<file path="src/rtl/ecc_pkg.sv">
// ecc_pkg: shared types and constants for the ECC command sequencer.
//   op_e         - command opcodes written to CTRL
//   WIDTH_*      - CODEWORD_WIDTH codes
//   *_OFS        - register offsets from the ecc_enc_dec base address
//   seq_state_e  - command FSM states
//   apb_phase_e  - APB write-port phases
//   wr_kind_e    - which register a queued write targets
package ecc_pkg;

  typedef enum logic [1:0] {
    ENCODE       = 2'd0,
    DECODE       = 2'd1,
    FULL_CHANNEL = 2'd2
  } op_e;

  localparam logic [1:0] WIDTH_8  = 2'd0;
  localparam logic [1:0] WIDTH_16 = 2'd1;
  localparam logic [1:0] WIDTH_32 = 2'd2;

  localparam logic [7:0] CTRL_OFS    = 8'h00;
  localparam logic [7:0] DATA_IN_OFS = 8'h04;
  localparam logic [7:0] WIDTH_OFS   = 8'h08;
  localparam logic [7:0] NOISE_OFS   = 8'h0C;

  typedef enum logic [2:0] {
    IDLE,
    SETUP,
    ACCESS,
    WAIT_DONE,
    RESP
  } seq_state_e;

  typedef enum logic [1:0] {
    PH_IDLE,
    PH_SETUP,
    PH_ACCESS
  } apb_phase_e;

  typedef enum logic [1:0] {
    WR_DATA,
    WR_WIDTH,
    WR_NOISE,
    WR_CTRL
  } wr_kind_e;

  function automatic logic [7:0] reg_ofs(input wr_kind_e kind);
    case (kind)
      WR_DATA:  return DATA_IN_OFS;
      WR_WIDTH: return WIDTH_OFS;
      WR_NOISE: return NOISE_OFS;
      default:  return CTRL_OFS;
    endcase
  endfunction

endpackage

</file>
<file path="src/rtl/ecc_apb_write_port.sv">
// ecc_apb_write_port: runs one APB write (SETUP then ACCESS) per request.
//   clk, reset       - clock, asynchronous active-low reset
//   wr_req           - request a write; accepted when idle or in the ACCESS
//                      cycle of the previous write (back-to-back writes)
//   wr_addr, wr_data - address/data of the requested write
//   wr_done          - one-cycle pulse in the ACCESS cycle
//   PADDR..PWDATA    - APB master outputs; PADDR/PWDATA hold when idle
module ecc_apb_write_port
  import ecc_pkg::*;
#(
  parameter int AMBA_WORD       = 32,
  parameter int AMBA_ADDR_WIDTH = 20
) (
  input  logic                       clk,
  input  logic                       reset,
  input  logic                       wr_req,
  input  logic [AMBA_ADDR_WIDTH-1:0] wr_addr,
  input  logic [AMBA_WORD-1:0]       wr_data,
  output logic                       wr_done,
  output logic [AMBA_ADDR_WIDTH-1:0] PADDR,
  output logic                       PSEL,
  output logic                       PENABLE,
  output logic                       PWRITE,
  output logic [AMBA_WORD-1:0]       PWDATA
);

  apb_phase_e phase, phase_nxt;

  always_ff @(posedge clk or negedge reset) begin
    if (!reset) phase <= PH_IDLE;
    else        phase <= phase_nxt;
  end

  always_comb begin
    phase_nxt = phase;
    case (phase)
      PH_IDLE:   if (wr_req) phase_nxt = PH_SETUP;
      PH_SETUP:  phase_nxt = PH_ACCESS;
      PH_ACCESS: phase_nxt = wr_req ? PH_SETUP : PH_IDLE;
      default:   phase_nxt = PH_IDLE;
    endcase
  end

  // Address/data are loaded as the SETUP cycle begins and held until the
  // next request, so the bus keeps its last value while idle.
  always_ff @(posedge clk or negedge reset) begin
    if (!reset) begin
      PADDR  <= '0;
      PWDATA <= '0;
    end else if (wr_req && (phase != PH_SETUP)) begin
      PADDR  <= wr_addr;
      PWDATA <= wr_data;
    end
  end

  assign PSEL    = (phase != PH_IDLE);
  assign PENABLE = (phase == PH_ACCESS);
  assign PWRITE  = PSEL;
  assign wr_done = PENABLE;

endmodule

</file>
<file path="src/rtl/ecc_cmd_sequencer.sv">
// ecc_cmd_sequencer: APB master that drives ecc_enc_dec one command at a time.
//   clk, reset                  - clock, asynchronous active-low reset
//   cmd_valid/cmd_ready         - command handshake (op, width, data, noise)
//   PADDR/PSEL/PENABLE/PWRITE/PWDATA - APB write bus to the ECC block
//   data_out/operation_done/num_of_errors - ECC result interface
//   rsp_valid/rsp_ready         - response handshake (data, errors, timeout)
// Each command writes DATA_IN, optionally CODEWORD_WIDTH and NOISE (skipped
// when the shadowed value already matches), then CTRL, and waits up to
// TIMEOUT_CYCLES for operation_done.
module ecc_cmd_sequencer
  import ecc_pkg::*;
#(
  parameter int                         AMBA_WORD       = 32,
  parameter int                         AMBA_ADDR_WIDTH = 20,
  parameter logic [AMBA_ADDR_WIDTH-1:0] ECC_BASE        = '0,
  parameter int                         TIMEOUT_CYCLES  = 64
) (
  input  logic                       clk,
  input  logic                       reset,
  input  logic                       cmd_valid,
  output logic                       cmd_ready,
  input  logic [1:0]                 cmd_op,
  input  logic [1:0]                 cmd_width,
  input  logic [AMBA_WORD-1:0]       cmd_data,
  input  logic [AMBA_WORD-1:0]       cmd_noise,
  output logic [AMBA_ADDR_WIDTH-1:0] PADDR,
  output logic                       PSEL,
  output logic                       PENABLE,
  output logic                       PWRITE,
  output logic [AMBA_WORD-1:0]       PWDATA,
  input  logic [AMBA_WORD-1:0]       data_out,
  input  logic                       operation_done,
  input  logic [1:0]                 num_of_errors,
  output logic                       rsp_valid,
  input  logic                       rsp_ready,
  output logic [AMBA_WORD-1:0]       rsp_data,
  output logic [1:0]                 rsp_errors,
  output logic                       rsp_timeout
);

  localparam int CNT_W = $clog2(TIMEOUT_CYCLES + 1);

  seq_state_e state, state_nxt;

  logic [1:0]                 op_q;
  logic [1:0]                 width_q;
  logic [AMBA_WORD-1:0]       noise_q;
  logic [2:0]                 pend;        // writes still to issue: {ctrl, noise, width}
  wr_kind_e                   cur_kind;    // register targeted by the write on the bus
  wr_kind_e                   wr_kind;
  logic                       wr_req;
  logic                       wr_done;
  logic [AMBA_ADDR_WIDTH-1:0] wr_addr;
  logic [AMBA_WORD-1:0]       wr_data;
  logic                       width_vld;
  logic [1:0]                 width_shadow;
  logic                       noise_vld;
  logic [AMBA_WORD-1:0]       noise_shadow;
  logic [CNT_W-1:0]           tmo_cnt;
  logic                       tmo_hit;
  logic                       need_width;
  logic                       need_noise;
  logic                       cmd_take;

  function automatic wr_kind_e next_kind(input logic [2:0] p);
    if (p[0])      return WR_WIDTH;
    else if (p[1]) return WR_NOISE;
    else           return WR_CTRL;
  endfunction

  assign cmd_take   = (state == IDLE) && cmd_valid;
  assign need_width = !width_vld || (width_shadow != cmd_width);
  assign need_noise = (cmd_op == FULL_CHANNEL) &&
                      (!noise_vld || (noise_shadow != cmd_noise));
  // The 64th WAIT_DONE cycle sees tmo_cnt == TIMEOUT_CYCLES-1.
  assign tmo_hit    = (tmo_cnt == CNT_W'(TIMEOUT_CYCLES - 1));

  assign cmd_ready  = (state == IDLE);
  assign rsp_valid  = (state == RESP);

  // DATA_IN is issued straight from the command inputs in the handshake
  // cycle; everything later comes from the latched command.
  assign wr_addr = ECC_BASE + AMBA_ADDR_WIDTH'(reg_ofs(wr_kind));

  always_comb begin
    case (wr_kind)
      WR_DATA:  wr_data = cmd_data;
      WR_WIDTH: wr_data = AMBA_WORD'(width_q);
      WR_NOISE: wr_data = noise_q;
      default:  wr_data = AMBA_WORD'(op_q);
    endcase
  end

  always_ff @(posedge clk or negedge reset) begin
    if (!reset) state <= IDLE;
    else        state <= state_nxt;
  end

  always_comb begin
    state_nxt = state;
    wr_req    = 1'b0;
    wr_kind   = WR_DATA;
    case (state)
      IDLE: begin
        if (cmd_valid) begin
          state_nxt = SETUP;
          wr_req    = 1'b1;
          wr_kind   = WR_DATA;
        end
      end
      SETUP: state_nxt = ACCESS;
      ACCESS: begin
        if (wr_done) begin
          if (pend != '0) begin
            state_nxt = SETUP;
            wr_req    = 1'b1;
            wr_kind   = next_kind(pend);
          end else begin
            state_nxt = WAIT_DONE;
          end
        end
      end
      WAIT_DONE: if (operation_done || tmo_hit) state_nxt = RESP;
      RESP:      if (rsp_ready) state_nxt = IDLE;
      default:   state_nxt = IDLE;
    endcase
  end

  always_ff @(posedge clk or negedge reset) begin
    if (!reset) begin
      pend        <= '0;
      cur_kind    <= WR_DATA;
      width_vld   <= 1'b0;
      noise_vld   <= 1'b0;
      tmo_cnt     <= '0;
      rsp_data    <= '0;
      rsp_errors  <= '0;
      rsp_timeout <= 1'b0;
    end else begin
      if (cmd_take) begin
        pend <= {1'b1, need_noise, need_width};
      end else if ((state == ACCESS) && wr_req) begin
        case (wr_kind)
          WR_WIDTH: pend[0] <= 1'b0;
          WR_NOISE: pend[1] <= 1'b0;
          default:  pend[2] <= 1'b0;
        endcase
      end

      if (wr_req) cur_kind <= wr_kind;

      if (state == ACCESS) begin
        if (cur_kind == WR_WIDTH) width_vld <= 1'b1;
        if (cur_kind == WR_NOISE) noise_vld <= 1'b1;
      end

      if (state == WAIT_DONE)               tmo_cnt <= tmo_cnt + 1'b1;
      else if ((state == RESP) && rsp_ready) tmo_cnt <= '0;

      // A done pulse on the timeout cycle still counts as a completion.
      if (state == WAIT_DONE) begin
        if (operation_done) begin
          rsp_data    <= data_out;
          rsp_errors  <= num_of_errors;
          rsp_timeout <= 1'b0;
        end else if (tmo_hit) begin
          rsp_data    <= '0;
          rsp_errors  <= '0;
          rsp_timeout <= 1'b1;
        end
      end
    end
  end

  always_ff @(posedge clk) begin
    if (cmd_take) begin
      op_q    <= cmd_op;
      width_q <= cmd_width;
      noise_q <= cmd_noise;
    end
    if ((state == ACCESS) && (cur_kind == WR_WIDTH)) width_shadow <= width_q;
    if ((state == ACCESS) && (cur_kind == WR_NOISE)) noise_shadow <= noise_q;
  end

  ecc_apb_write_port #(
    .AMBA_WORD      (AMBA_WORD),
    .AMBA_ADDR_WIDTH(AMBA_ADDR_WIDTH)
  ) u_apb_wr (
    .clk    (clk),
    .reset  (reset),
    .wr_req (wr_req),
    .wr_addr(wr_addr),
    .wr_data(wr_data),
    .wr_done(wr_done),
    .PADDR  (PADDR),
    .PSEL   (PSEL),
    .PENABLE(PENABLE),
    .PWRITE (PWRITE),
    .PWDATA (PWDATA)
  );

endmodule

</file>
<file path="config.mk">
export PLATFORM = ihp-sg13g2
export DESIGN_NAME = ecc_cmd_sequencer
export DESIGN_NICKNAME = d
export VERILOG_FILES = /design/src/rtl/ecc_pkg.sv /design/src/rtl/ecc_apb_write_port.sv /design/src/rtl/ecc_cmd_sequencer.sv
export SDC_FILE = /design/constraint.sdc
export NUM_CORES = 1
export LEC_CHECK = 0
export CAP_MARGIN = 20
export CORE_UTILIZATION = 60
export DETAILED_ROUTE_END_ITERATION = 10
export DONT_BUFFER_PORTS = 1
export PLACE_DENSITY = 0.87
export SLEW_MARGIN = 20
export SYNTH_ARGS = -nofsm -noshare
export SYNTH_HDL_FRONTEND = slang
export SYNTH_SLANG_ARGS = --single-unit
</file>
<file path="constraint.sdc">
create_clock -name clk -period 2.1 [get_ports clk]
set_clock_uncertainty 0.1 [all_clocks]
set_input_delay 0.42 -clock clk [delete_from_list [all_inputs] [get_ports clk]]
set_output_delay 0.42 -clock clk [all_outputs]
set_load 0.03 [all_outputs]
</file>
======== Yosys cells after proc, flatten, opt, wreduce, memory -nomap -nowiden ========
Cells that the tools add are included.
operators by class
  add/subtract/negate cells ............... 1
  equal/unequal tests ..................... 21
  multiplexer cells ....................... 33
  reduce and logical (&&, ||, !) cells .... 30
operator list
  operator                                                          count
  32-bit case mux with 3 select lines                               1
  32-bit 2-to-1 mux                                                 2
  32-bit != test                                                    1
  3-bit 2-to-1 mux                                                  6
  2-bit 2-to-1 mux                                                  8
  3-bit case mux with 5 select lines                                1
  7-bit 2-to-1 mux                                                  2
  4-bit case mux with 3 select lines                                1
  2-bit AND reduction                                               6
  2-bit nonzero test                                                6
  1-bit 2-to-1 mux                                                  10
  2-bit == test (second input constant)                             4
  2-bit by 1-bit != test with 1-bit output (second input constant)  4
  7-bit by 1-bit adder with 7-bit output (second input constant)    1
  7-bit by 6-bit == test with 1-bit output (second input constant)  1
  1-bit logical AND                                                 7
  2-bit by 1-bit == test with 1-bit output (second input constant)  3
  3-bit by 2-bit == test with 1-bit output (second input constant)  2
  2-bit != test (second input constant)                             3
  2-bit case mux with 3 select lines                                1
  2-bit zero test                                                   2
  4-bit AND reduction                                               1
  3-bit by 1-bit == test with 1-bit output (second input constant)  1
  3-bit == test (second input constant)                             1
  7 further kinds                                                   10
word-level totals
  output and inout bits ................... 92
  flip-flop bits (word level) ............. 164
  word-level logic and storage cells ...... 104
  bits of input ports ..................... 107

======== Depth between registers and ports, before layout ========
Gate-level depths: netlist of run 1.
  word-level depth ........................ 10
  gate-level depth with buffers ........... 10
  gate-level depth less buffers ........... 6

======== Cells and area by module ========
From an unflattened synthesis of run 1, not the netlist that was laid out.
unflattened totals
  cells, all modules ...................... 601
  area, all modules ....................... 14174.6 um^2
modules (own cells, without submodules)
  module              area each (um^2)  cells an instance  times used  seq. area each (um^2)
  ecc_cmd_sequencer   10261.0           482                1           5976.6
  ecc_apb_write_port  3913.7            119                1           2645.4

======== Worst setup path before layout of run 1 ========
Ideal clock, no wire load.
  path kind ............................... in2reg
  from .................................... input cmd_valid
  to ...................................... register u_apb_wr.PWDATA[10]
  slack ................................... 750 ps
  library setup time ...................... 127 ps
  stages .................................. 8
  arrival time ............................ 1122 ps
  required time ........................... 1873 ps
  path buffers ............................ 4
  cell sequence ........................... nand2b_1 or3_1 buf_4 a21o_1 buf_4 buf_8 buf_4 o21ai_1
on the way
  cells in the longest elaborated chain, start to end .. 3
ends and longest elaborated chain
  what                                line                      RTL
  start: declaration                  ecc_cmd_sequencer.sv:20   input logic cmd_valid,
  1-bit 2-to-1 mux                    ecc_cmd_sequencer.sv:105  if (cmd_valid) begin
  1-bit case mux with 2 select lines  ecc_cmd_sequencer.sv:103  case (state)
  1-bit logical AND                   ecc_apb_write_port.sv:50  end else if (wr_req && (phase != PH_SETUP)) begin
  end signal: assignment              ecc_apb_write_port.sv:52  PWDATA <= wr_data;
  end: declaration                    ecc_apb_write_port.sv:24  output logic [AMBA_WORD-1:0] PWDATA
Every way passes these cells.
A chain may end at the register's enable or synchronous reset.

======== Worst setup path in the final report of run 1 ========
  from .................................... register state[1]
  to ...................................... register rsp_data[31]
on the way
  cells in the longest elaborated chain, start to end .. 2
ends and longest elaborated chain
  what                                      line                      RTL
  start: declaration                        ecc_cmd_sequencer.sv:43   seq_state_e state, state_nxt;
  start signal: assignment                  ecc_cmd_sequencer.sv:96   else state <= state_nxt;
  3-bit by 2-bit == test with 1-bit output  ecc_cmd_sequencer.sv:161  if (state == WAIT_DONE) begin
  2-bit AND reduction (no source line)      -
  end signal: assignment                    ecc_cmd_sequencer.sv:163  rsp_data <= data_out;
  end: declaration                          ecc_cmd_sequencer.sv:36   output logic [AMBA_WORD-1:0] rsp_data,
Every way passes these cells.

==> impl_results.rst, run 1 <==
.. list-table::
   :header-rows: 1

   * - Metric
     - Value
   * - Result of the run
     - finished, violations left
   * - Failing checks
     - fanout limit
   * - Insertion delay to the later sink of the worst-skew pair
     - 0.36 ns
   * - Standard-cell rows
     - 38
   * - Unrepaired setup endpoints after global routing
     - no
   * - Data required time at the worst endpoint
     - 2.24 ns
   * - Total gr overflow
     - 0
   * - Postcts setup bufs
     - 0
   * - Setup tns final
     - 0 ns
   * - Max-cap violation count
     - 0
   * - Proportion of power drawn by flip-flops and latches
     - 0.583
   * - Area of the die
     - 33,100 um^2
   * - Leakage power of the design
     - 0.513 uW
   * - Final GP Congestion
     - a little under 0.6
   * - Setup violation total in the final timing report
     - 0
   * - Hold Crit Class
     - input pin to flop
   * - Pins over their slew limit
     - 0
   * - Fraction of layout instances using a drive strength above 1
     - 0.0833
   * - Cell area power density
     - 840 nW/um^2
   * - Crit share post-route
     - 0.848
   * - Number of CTS-inserted buffers
     - 49
   * - Number of buffer cells added on primary ports
     - 0
   * - Maximum number of pins on one net before global-route repair
     - 89
   * - Antenna violations before repair
     - 0
   * - Vias in the first global route
     - between 4k and 5k
   * - Post-detailed-route wirelength per cell
     - 34.0 um
   * - # fillers
     - approximately 890
   * - Final number of hold-violating endpoints
     - 0
   * - Switching power share of the total
     - 0.251
   * - Achievable Freq
     - 562 MHz
   * - Wire length reported by the detailed router
     - 24,500 um
   * - Largest vdd supply drop
     - 8.66 mV
   * - Number of clock sinks
     - 158
   * - Number of inserted diodes
     - 0
   * - Kind of launch point of the worst setup path
     - flop
   * - Placed Instance Area
     - 13,100 um^2
   * - Count of synthesis-stage warnings from yosys
     - 1
   * - CTS hold repair buffers
     - 0
   * - Power dissipated by switching net loads
     - 3090 uW
   * - Via count
     - 4,519
   * - Number of max-fanout violations in the final report
     - 1
   * - Tap cell count
     - 0
   * - Clock power frac
     - 0.263
   * - Number of gates resized after CTS
     - 0
   * - Total half-perimeter wirelength after legalization and detailed placement
     - 19,100 um
   * - Total global-route track usage
     - 0.0992
   * - Residual DRC
     - 0
   * - Pint
     - 9220 uW
   * - Residual antenna-violating net count after detailed routing
     - 0
   * - Root buffer selected by CTS
     - buf_8
   * - Synth Instances
     - 596
   * - Global-route wire length before repair
     - 36,800 um
   * - Crit-path max FO
     - 8
   * - Fraction of power consumed by combinational cells
     - 0.154
   * - Worst Max-Slew Pin Slew
     - 0.511 ns
   * - Ports placed on the boundary
     - 199
   * - Cell area after technology mapping
     - around 13,000 um^2
   * - Fin crit period
     - 1.78 ns
   * - Post-synthesis register bit count
     - 158
   * - Worst rel slew slack
     - 0.796
   * - Vias per Instance
     - 6.28
   * - Type of the setup path with the least slack
     - flop to flop
   * - Arr. time, crit path
     - around 1.9 ns
   * - Clock buffer depth
     - 3
   * - Clock tree from TritonCTS
     - done
   * - Total number of nets in the final design
     - 827
   * - Starting Density
     - 0.617
   * - Width of the die
     - roughly 180 um
   * - Number of detailed-route iterations in the first pass
     - 4
   * - Vert. Die Dim
     - 182 um
   * - Share of the yosys chip area belonging to registers
     - 0.597
   * - Clock edge transition at the registers on the reported setup and hold paths
     - 0.03 ns
   * - CP endpoint kind
     - flop
   * - CTS H-Tree Depth
     - 5
   * - Post-synthesis to final-layout area growth
     - 13.0%
   * - Distinct cells, synth
     - 34
   * - Detailed Route Iter0 Violations
     - ~250
   * - Final standard cell area without fillers
     - 14,700 um^2
   * - Mean instance size in the synthesized netlist
     - 21.8 um^2
   * - Area used by multi-input combinational logic
     - 4350 um^2
   * - Reg area
     - 7740 um^2
   * - Floorplan Core Area
     - 21,000 um^2
## state kept, by name, indices dropped and copies added (netlist names), 2 cells and up
name	count
u_apb_wr.PWDATA	32
u_apb_wr.PADDR	2
rsp_data	32
op_q	2
width_shadow	2
width_q	2
tmo_cnt	7
noise_q	32
cur_kind	2
rsp_errors	2
pend	3
noise_shadow	32
state	3
u_apb_wr.phase	2
## worst paths after layout
path	to	startpoint	cells after the start	slack (ns)
max in group asynchronous	u_apb_wr.PWDATA[20]	reset	0	1.79
min	state[2]	rsp_ready	1	0.06
min reg2reg	u_apb_wr.phase[1]	u_apb_wr.phase[1]	1	0.18
max	rsp_data[31]	state[1]	9	0.32
min in group asynchronous	tmo_cnt[3]	reset	0	0.07
max reg2reg	rsp_data[31]	state[1]	9	0.32
## power by group through the flow
stage | Combinational [uW] | Clock [uW] | Sequential [uW]
after floorplan | 1770 | 0 | 6900
after global placement | 1760 | 0 | 7150
after detailed placement | 1880 | 0 | 7220
after CTS | 1890 | 3270 | 7200
after global routing | 2090 | 3410 | 7310
final | 1890 | 3240 | 7180
## critical path, stage by stage (launching register included)
cell and delay (ns):
dfrbpq_1 0.22, nor2b_2 0.18, and2_1 0.20, and2_1 0.16
buf_8 0.10, buf_1 0.15, buf_1 0.19, buf_1 0.18
and2_1 0.12, a21o_1 0.07
## area by class of cell
type	instances	share of cell area
clock buffer	49	0.103
clock inverter	2	0.000743
inverter	10	0.00371
multi-input combinational	367	0.297
sequential	158	0.528
tie	88	0.0436
timing repair buffer	46	0.0245
## layer usage
metal | wire (um) | GRT usage
Metal2 | 13100 | 0.252
Metal3 | 10900 | 0.155
Metal4 | 419 | 0.000271
Metal5 | 0 | 0
## cell usage in the layout, fill, tap and decap left out, drive strengths merged, types with 18 or more instances in the layout
cell,Yosys,layout
tiehi,1,70
dfrbpq,158,158
o21ai,47,47
mux2,71,71
and2,37,37
nand2,41,41
xnor2,27,27
buf,59,95
a21o,38,38
a22oi,30,30
tielo,1,18
## cell usage after synthesis
cell type,instances,area share
xnor2_1,27,0.030
nor2b_2,3,0.0029
tiehi,1,0.00056
nor3_1,7,0.0049
and2_1,37,0.026
nor2_1,9,0.0050
buf_1,23,0.013
nand2b_2,1,0.0011
a21o_1,38,0.037
dfrbpq_1,158,0.60
a21oi_1,9,0.0063
mux2_1,71,0.099
nand2_1,41,0.023
nor2b_1,3,0.0021
and4_1,1,0.0011
inv_1,10,0.0042
or4_1,1,0.0011
buf_8,8,0.015
nand4_1,8,0.0067
xor2_1,8,0.0090
a22oi_1,30,0.025
tielo,1,0.00056
or2_1,3,0.0021
buf_2,8,0.0056
o21ai_1,47,0.033
nor3_2,1,0.0013
buf_16,3,0.010
nand2b_1,3,0.0021
a221oi_1,3,0.0034
nand3_1,8,0.0056
buf_4,17,0.019
or3_1,2,0.0020
nor4_1,4,0.0034
and3_1,2,0.0020
## metrics by stage
step	instances	util	hold WS [ns]	setup WS (ns)	power (uW)
2_1_floorplan	682	-	0.145	0.750	8670
3_3_place_gp	669	0.625	0.156	0.471	8920
3_5_place_dp	669	0.625	0.169	0.347	9090
4_1_cts	720	0.697	0.0352	0.335	12400
5_1_grt	720	0.697	0.0227	0.186	12800
6_report	720	0.697	0.0552	0.320	12300
## logic make-up after synthesis
family,share of synthesized area
flops,0.597
simple gates,0.0922
compound gates,0.105
mux,0.0993
buf+inv,0.0667
xor+xnor,0.0392
other cells,0.00112
Power figures use the tool's default switching activity.
==> inputs of run 2 (changes only) <==
Settings changed: CORE_UTILIZATION 60 to 56, PLACE_DENSITY 0.87 to 0.85.
Clock period 2.1 ns to 1.48 ns, I/O delays scaled along.
==> run 2 against run 1 <==
Against the previous run:
- largest cell class unchanged
- first-iteration DRC count increased by 81%
- combinational power grew 69%
- critical endpoint is now noise_q[15]
- via count grew 18%
- the run still ends with fanout limit unresolved
==> impl_results.rst, run 2 (same netlist as run 1, synthesis figures left out) <==
.. list-table::
   :header-rows: 1

   * - Metric
     - Value
   * - Wire length reported by the detailed router
     - 30,000 um (+23%)
   * - Setup violation total in the final timing report
     - 0 (unchanged)
   * - Crit-path max FO
     - 7 (-1)
   * - Cells traversed along the worst timing path
     - dlygate4sd3_1 -> nand2b_1 -> or3_1 -> buf_1 -> buf_1 -> mux2_1
   * - Largest stage delay on the critical path
     - 0.38 ns (+0.16 ns)
   * - Clock buffer depth
     - 3 (unchanged)
   * - Type of the setup path with the least slack
     - input pin to flop
   * - Tap cell count
     - 0 (unchanged)
   * - Crit share post-route
     - 0.973
   * - Insertion delay to the later sink of the worst-skew pair
     - 0.36 ns (about the same)
   * - Clock edge transition at the registers on the reported setup and hold paths
     - 0.02 ns (about the same)
   * - Cell area power density
     - 1080 nW/um^2 (+29%)
   * - Total half-perimeter wirelength after legalization and detailed placement
     - 19,900 um (+4.3%)
   * - Data required time at the worst endpoint
     - 1.62 ns (-0.62 ns)
   * - Starting Density
     - 0.580 (-0.0367)
   * - Achievable Freq
     - 695 MHz
   * - Reg area
     - 7750 um^2 (about the same)
   * - Standard-cell rows
     - 39 (+2.6%)
   * - Post-detailed-route wirelength per cell
     - 35.7 um (+5.0%)
   * - Post-synthesis to final-layout area growth
     - 28.9%
   * - Start of the worst register-to-register path
     - state[1]
   * - Leakage power of the design
     - 0.523 uW (+2.0%)
   * - Width of the die
     - 187 um (+2.8%)
   * - Min-delay src
     - cmd_data[6]
   * - Largest vdd supply drop
     - 15.0 mV (+73%)
   * - Cell Count, Final, Fillers Out
     - 841 (+17%)
   * - Pins over their slew limit
     - 0 (unchanged)
   * - Post-route total power
     - 18,100 uW (+47%)
   * - Final number of hold-violating endpoints
     - 0 (unchanged)
   * - Total number of nets in the final design
     - 948 (+15%)
   * - Total gr overflow
     - 0 (unchanged)
   * - Total global-route track usage
     - 0.111 (+0.0113)
   * - Residual DRC
     - 0 (unchanged)
   * - Clock tree from TritonCTS
     - done
   * - Fraction of layout instances using a drive strength above 1
     - 0.109 (+0.0261)
   * - Via count
     - 5,323 (+18%)
   * - Ports placed on the boundary
     - 199 (unchanged)
   * - Fin crit period
     - around 1.4 ns
   * - Vias per Instance
     - 6.33 (+0.84%)
   * - Area used by multi-input combinational logic
     - 4360 um^2 (+0.25%)
   * - Number of CTS-inserted buffers
     - 49 (unchanged)
   * - Detailed Route Iter0 Violations
     - 449 (+81%)
   * - Vert. Die Dim
     - 187 um (+2.8%)
   * - Max-cap violation count
     - 0 (unchanged)
   * - Capture instance of the worst register-to-register path
     - u_apb_wr.PWDATA[19]
   * - Root buffer selected by CTS
     - buf_8
   * - Number of detailed-route iterations in the first pass
     - 4 (unchanged)
   * - Antenna violations before repair
     - 0 (unchanged)
   * - Slowest cell on the critical path
     - dlygate4sd3_1
   * - Final GP Congestion
     - 0.592 (+1.8%)
   * - R2R cell count
     - 7 (-2)
   * - Worst Max-Slew Pin Slew
     - 0.800 ns (+0.289 ns)
   * - Total instance count after detailed placement
     - 678 (+1.3%)
   * - Worst rel slew slack
     - 0.681 (-0.115)
   * - Hold Crit Class
     - input pin to flop
   * - Most used cell along the critical path
     - buf_1
   * - Register-to-register setup slack
     - 0.07 ns (-0.25 ns)
   * - Number of inserted diodes
     - 0 (unchanged)
   * - Global-route wire length before repair
     - 43,900 um (+19%)
   * - Number of buffer cells added on primary ports
     - 0 (unchanged)
   * - Hold slack final
     - 0.0171 ns (-0.0381 ns)
   * - Result of the run
     - finished, violations left
   * - Failing checks
     - fanout limit
   * - Most common library cell in the layout ignoring fill and taps
     - dfrbpq_1
   * - Vias in the first global route
     - 5,471 (+16%)
   * - CP endpoint kind
     - flop
   * - Cells on Worst Hold Path
     - 2 (+1)
   * - Arr. time, crit path
     - 1.58 ns (-0.34 ns)
   * - Most used cells in the layout excluding fill and tap cells
     - 154 x dfrbpq_1, 104 x dlygate4sd3_1, 71 x mux2_1, 70 x tiehi, 47 x o21ai_1
   * - Residual antenna-violating net count after detailed routing
     - 0 (unchanged)
   * - Kind of launch point of the worst setup path
     - input pin
   * - Capture endpoint of the worst hold path
     - u_apb_wr.PWDATA[6]
   * - Maximum number of pins on one net before global-route repair
     - 89 (unchanged)
   * - Floorplan Core Area
     - 22,400 um^2 (+6.3%)
   * - Number of max-fanout violations in the final report
     - 5 (+4)
   * - # fillers
     - 801 (-9.8%)
   * - Area of the die
     - 35,000 um^2 (+5.8%)
   * - CTS H-Tree Depth
     - 5 (unchanged)
   * - Number of clock sinks
     - 158 (unchanged)
-- run 2: cell types whose count changed in the layout (fill, tap and decap cells not counted), moves of 4 or more --
cell,previous run,this run
dfrbpq_1,158,154
buf_4,0,10
dlygate4sd3_1,0,104
dfrbpq_2,0,4
buf_2,5,15
buf_1,40,31
-- run 2: final cells by class --
class	instances	share of cell area
flip-flops and latches	158	0.463
multi-input cells	367	0.261
repair buffers	167	0.144
clock buffers	49	0.0899
tie cells	88	0.0382
inverters	10	0.00325
clock inverters	2	0.000651
-- run 2: power breakdown --
group / switching, uW / total, uW / internal [uW]
sequential: 1750 / 10200 / 8480
clock: 1440 / 4640 / 3210
combinational: 1490 / 3200 / 1710
-- run 2: worst max path at each step --
| stage | from | end | slack, ns | depth (start not counted) |
|---|---|---|---|---|
| floorplan | tmo_cnt[0] | rsp_data[22] | 0.19 | 9 |
| global placement | state[1] | noise_shadow[20] | 0.07 | 6 |
| detailed placement | state[1] | noise_shadow[21] | 0.03 | 6 |
| CTS | state[1] | noise_shadow[21] | 0.01 | 6 |
| global route | state[0] | u_apb_wr.PWDATA[7] | -0.007 | 7 |
| finish | cmd_valid | noise_q[15] | 0.04 | 6 |
-- run 2: layer usage --
| metal | routed length [um] | global-route usage | share of wire |
|---|---|---|---|
| Metal2 | 16200 | 0.290 | 0.54 |
| Metal3 | 12900 | 0.165 | 0.43 |
| Metal4 | 931 | 0.00113 | 0.031 |
| Metal5 | 0 | 0 | 0 |
-- run 2: critical path, delay by kind of cell --
| kind | cells | cell delay [ns] |
|---|---|---|
| buf+inv | 3 | 0.84 |
| mux | 1 | 0.21 |
| simple gates | 2 | 0.24 |
-- run 2: what timing repair did --
item | in CTS | in global routing
resized for setup | 0 | 22
hold buffers | 101 | 5
setup buffers | 0 | 6
hold endpoints to repair | 155 | 33
endpoints found under the setup margin | 0 | 69
-- run 2: through the flow --
| step | util | cell area [um^2] | setup slack [ns] | TNS (ns) |
|---|---|---|---|---|
| 6_report | 0.748 | 16700 | 0.0406 | 0 |
| 5_1_grt | 0.748 | 16700 | -0.00670 | -0.0166 |
| 4_1_cts | 0.738 | 16500 | 0.0130 | 0 |
| 3_5_place_dp | 0.597 | 13300 | 0.0294 | 0 |
| 3_3_place_gp | 0.597 | 13300 | 0.0665 | 0 |
| 2_1_floorplan | - | 13600 | 0.186 | 0 |
==> inputs of run 3 (changes only) <==
Settings changed: SETUP_SLACK_MARGIN from default to 0.5.
==> run 3 against run 2 <==
Against the previous run:
- the run ends with hold timing, fanout limit unresolved
- via count up 12%
- critical path depth up 6
- sequential power about the same
- core utilization up 12 points
- count of clock-buffer cells in the layout up 1
- combinational power up 68%
- worst hold slack worse by 0.084 ns
- global-route usage up 1.4 points
- critical path type is now flop to flop
- highest routed layer unchanged
==> impl_results.rst, run 3 (same netlist as run 1, synthesis figures left out) <==
.. list-table::
   :header-rows: 1

   * - Metric
     - Value
   * - Root buffer selected by CTS
     - buf_8
   * - Wire length reported by the detailed router
     - 36,400 um (+21%)
   * - Slowest cell on the critical path
     - dfrbpq_2
   * - Standard-cell rows
     - 39 (unchanged)
   * - Total number of nets in the final design
     - 1,020 (+7.6%)
   * - Most used cells in the layout excluding fill and tap cells
     - 99 x dlygate4sd3_1, 80 x dfrbpq_1, 78 x dfrbpq_2, 71 x mux2_1, 70 x tiehi
   * - Hold slack final
     - -0.0666 ns (-0.0838 ns)
   * - Largest vdd supply drop
     - 15.5 mV (+3.7%)
   * - Area used by multi-input combinational logic
     - 4500 um^2 (+3.1%)
   * - Global-route wire length before repair
     - 48,600 um (+11%)
   * - Most common library cell in the layout ignoring fill and taps
     - dlygate4sd3_1
   * - Width of the die
     - 187 um (unchanged)
   * - Antenna violations before repair
     - 0 (unchanged)
   * - Number of inserted diodes
     - 0 (unchanged)
   * - Pins over their slew limit
     - 0 (unchanged)
   * - Unrepaired setup endpoints after global routing
     - yes
   * - Post-synthesis to final-layout area growth
     - 49.0%
   * - Clock tree from TritonCTS
     - done
   * - Failing checks
     - hold timing, fanout limit
   * - Leakage power of the design
     - 0.439 uW (-16%)
   * - Vias in the first global route
     - 5,830 (+6.6%)
   * - Cell area power density
     - 1060 nW/um^2 (-1.6%)
   * - Vert. Die Dim
     - 187 um (unchanged)
   * - CTS H-Tree Depth
     - 5 (unchanged)
   * - Setup tns final
     - 0 ns (unchanged)
   * - R2R cell count
     - 12 (+5)
   * - Capture instance of the worst register-to-register path
     - state[2]
   * - Total gr overflow
     - 0 (unchanged)
   * - Most used cell along the critical path
     - buf_1
   * - Number of clock sinks
     - 158 (unchanged)
   * - Hold Crit Class
     - input pin to asynchronous set/reset pin
   * - Reg area
     - 7880 um^2 (+1.7%)
   * - Number of detailed-route iterations in the first pass
     - 5 (+1)
   * - Final Worst Setup Slack
     - 0.0163 ns (-0.0242 ns)
   * - Ports placed on the boundary
     - 199 (unchanged)
   * - Starting Density
     - 0.580 (unchanged)
   * - Clock buffer depth
     - 3 (unchanged)
   * - Number of CTS-inserted buffers
     - 49 (unchanged)
   * - Fraction of layout instances using a drive strength above 1
     - 0.277 (+0.167)
   * - Kind of launch point of the worst setup path
     - flop
   * - CP endpoint kind
     - flop
   * - Maximum number of pins on one net before global-route repair
     - 89 (unchanged)
   * - Worst Max-Slew Pin Slew
     - 0.218 ns (-0.582 ns)
   * - Start of the worst register-to-register path
     - state[1]
   * - Total global-route track usage
     - 0.125 (+0.0142)
   * - Result of the run
     - finished, violations left
   * - Register-to-register setup slack
     - 0.02 ns (-0.05 ns)
   * - Tap cell count
     - 0 (unchanged)
   * - Via count
     - 5,965 (+12%)
   * - Clock edge transition at the registers on the reported setup and hold paths
     - 0.03 ns (about the same)
   * - Number of max-fanout violations in the final report
     - 1 (-4)
   * - Data required time at the worst endpoint
     - 1.59 ns (-0.03 ns)
   * - # fillers
     - 583 (-27%)
   * - Max-cap violation count
     - 0 (unchanged)
   * - Number of buffer cells added on primary ports
     - 0 (unchanged)
   * - Final number of hold-violating endpoints
     - 72 (+72)
   * - Arr. time, crit path
     - 1.57 ns (about the same)
   * - Area of the die
     - 35,000 um^2 (unchanged)
   * - Residual antenna-violating net count after detailed routing
     - 0 (unchanged)
   * - Setup violation total in the final timing report
     - 0 (unchanged)
   * - Residual DRC
     - 0 (unchanged)
   * - Floorplan Core Area
     - 22,400 um^2 (unchanged)
   * - Type of the setup path with the least slack
     - flop to flop
   * - Worst rel slew slack
     - 0.913 (+0.232)
   * - Worst slack at placement
     - 0.0583 ns (+0.0289 ns)
   * - Achievable Freq
     - 683 MHz (-1.7%)
   * - Crit share post-route
     - 0.989 (+0.0164)
   * - Crit-path max FO
     - 3 (-4)
   * - Cells traversed along the worst timing path
     - buf_8 -> nor2_2 -> nand2_2 -> buf_1 -> buf_1 -> buf_1 -> buf_1 -> buf_1 -> buf_1 -> buf_1 -> buf_1 -> o21ai_1
   * - Largest stage delay on the critical path
     - 0.20 ns (-0.18 ns)
   * - Total half-perimeter wirelength after legalization and detailed placement
     - 19,200 um (-3.4%)
   * - Fin crit period
     - 1.46 ns (+0.0242 ns)
   * - Detailed Route Iter0 Violations
     - 585 (+30%)
   * - Insertion delay to the later sink of the worst-skew pair
     - 0.37 ns (about the same)
   * - Post-detailed-route wirelength per cell
     - 39.8 um (+11%)
   * - Final GP Congestion
     - 0.611 (+3.1%)
   * - Vias per Instance
     - 6.53 (+3.1%)
## run 3: cell count changes in the layout (fill, tap and decap cells not counted), sizes merged
cell / previous run / this run
dlygate4sd3: 104 / 99
dlygate4sd2: 1 / 0
buf: 111 / 190
## run 3: metrics by stage
step / std cells / util / total power (uW) / hold WS (ns) / cell area [um^2]
after floorplan: 682 / - / 12500 / 0.145 / 14000
after global placement: 677 / 0.596 / 12800 / 0.159 / 13300
after detailed placement: 677 / 0.596 / 13000 / 0.180 / 13300
after CTS: 877 / 0.804 / 18900 / -0.0557 / 18000
after global routing: 914 / 0.864 / 21200 / -0.0794 / 19300
final: 914 / 0.864 / 20600 / -0.0666 / 19300
## run 3: where the power goes
group          switching, uW  internal [uW]
Combinational           2110           3250
Sequential              1810           8660
Clock                   1500           3210
## run 3: layout make-up
class,instances,share of cell area
clock buffers,50,0.0782
clock inverters,2,0.000563
inverters,10,0.00319
multi-input cells,367,0.233
flip-flops and latches,158,0.408
tie cells,88,0.0330
repair buffers,239,0.245
## run 3: how the worst max path moves through the flow
stage / slack [ns] / start / depth (start not counted) / endpoint
after floorplan: 0.21 / tmo_cnt[0] / 9 / rsp_data[22]
after global placement: 0.14 / tmo_cnt[0] / 7 / rsp_data[21]
after detailed placement: 0.06 / state[1] / 7 / u_apb_wr.PWDATA[19]
after CTS: 0.18 / state[1] / 7 / u_apb_wr.PWDATA[19]
after global routing: -0.03 / state[1] / 12 / state[2]
final: 0.02 / state[1] / 12 / state[2]
## run 3: what timing repair did
| action | 4_1_cts | 5_1_grt |
|---|---|---|
| gates resized for setup | 207 | 92 |
| pin swaps | 46 | 50 |
| endpoints found under the hold margin | 164 | 40 |
| setup buffers | 51 | 35 |
| hold buffers | 97 | 2 |
| setup endpoints to repair | 230 | 231 |
## run 3: critical path, delay by kind of cell, from the launching register on
family	cells	cell delay, ns
AOI/OAI and AO/OA	1	0.16
and+or+nand+nor	2	0.15
DFF	1	0.20
buffers and inverters	9	0.70
## run 3: metal layers
metal | share of wire | global-route usage | wire, um | vias to the layer above
Metal1 | - | - | - | 2738
Metal4 | 0.074 | 0.00832 | 2680 | 0
Metal5 | 0 | 0 | 0 | -
Metal3 | 0.38 | 0.174 | 13900 | 322
Metal2 | 0.55 | 0.337 | 19800 | 2905
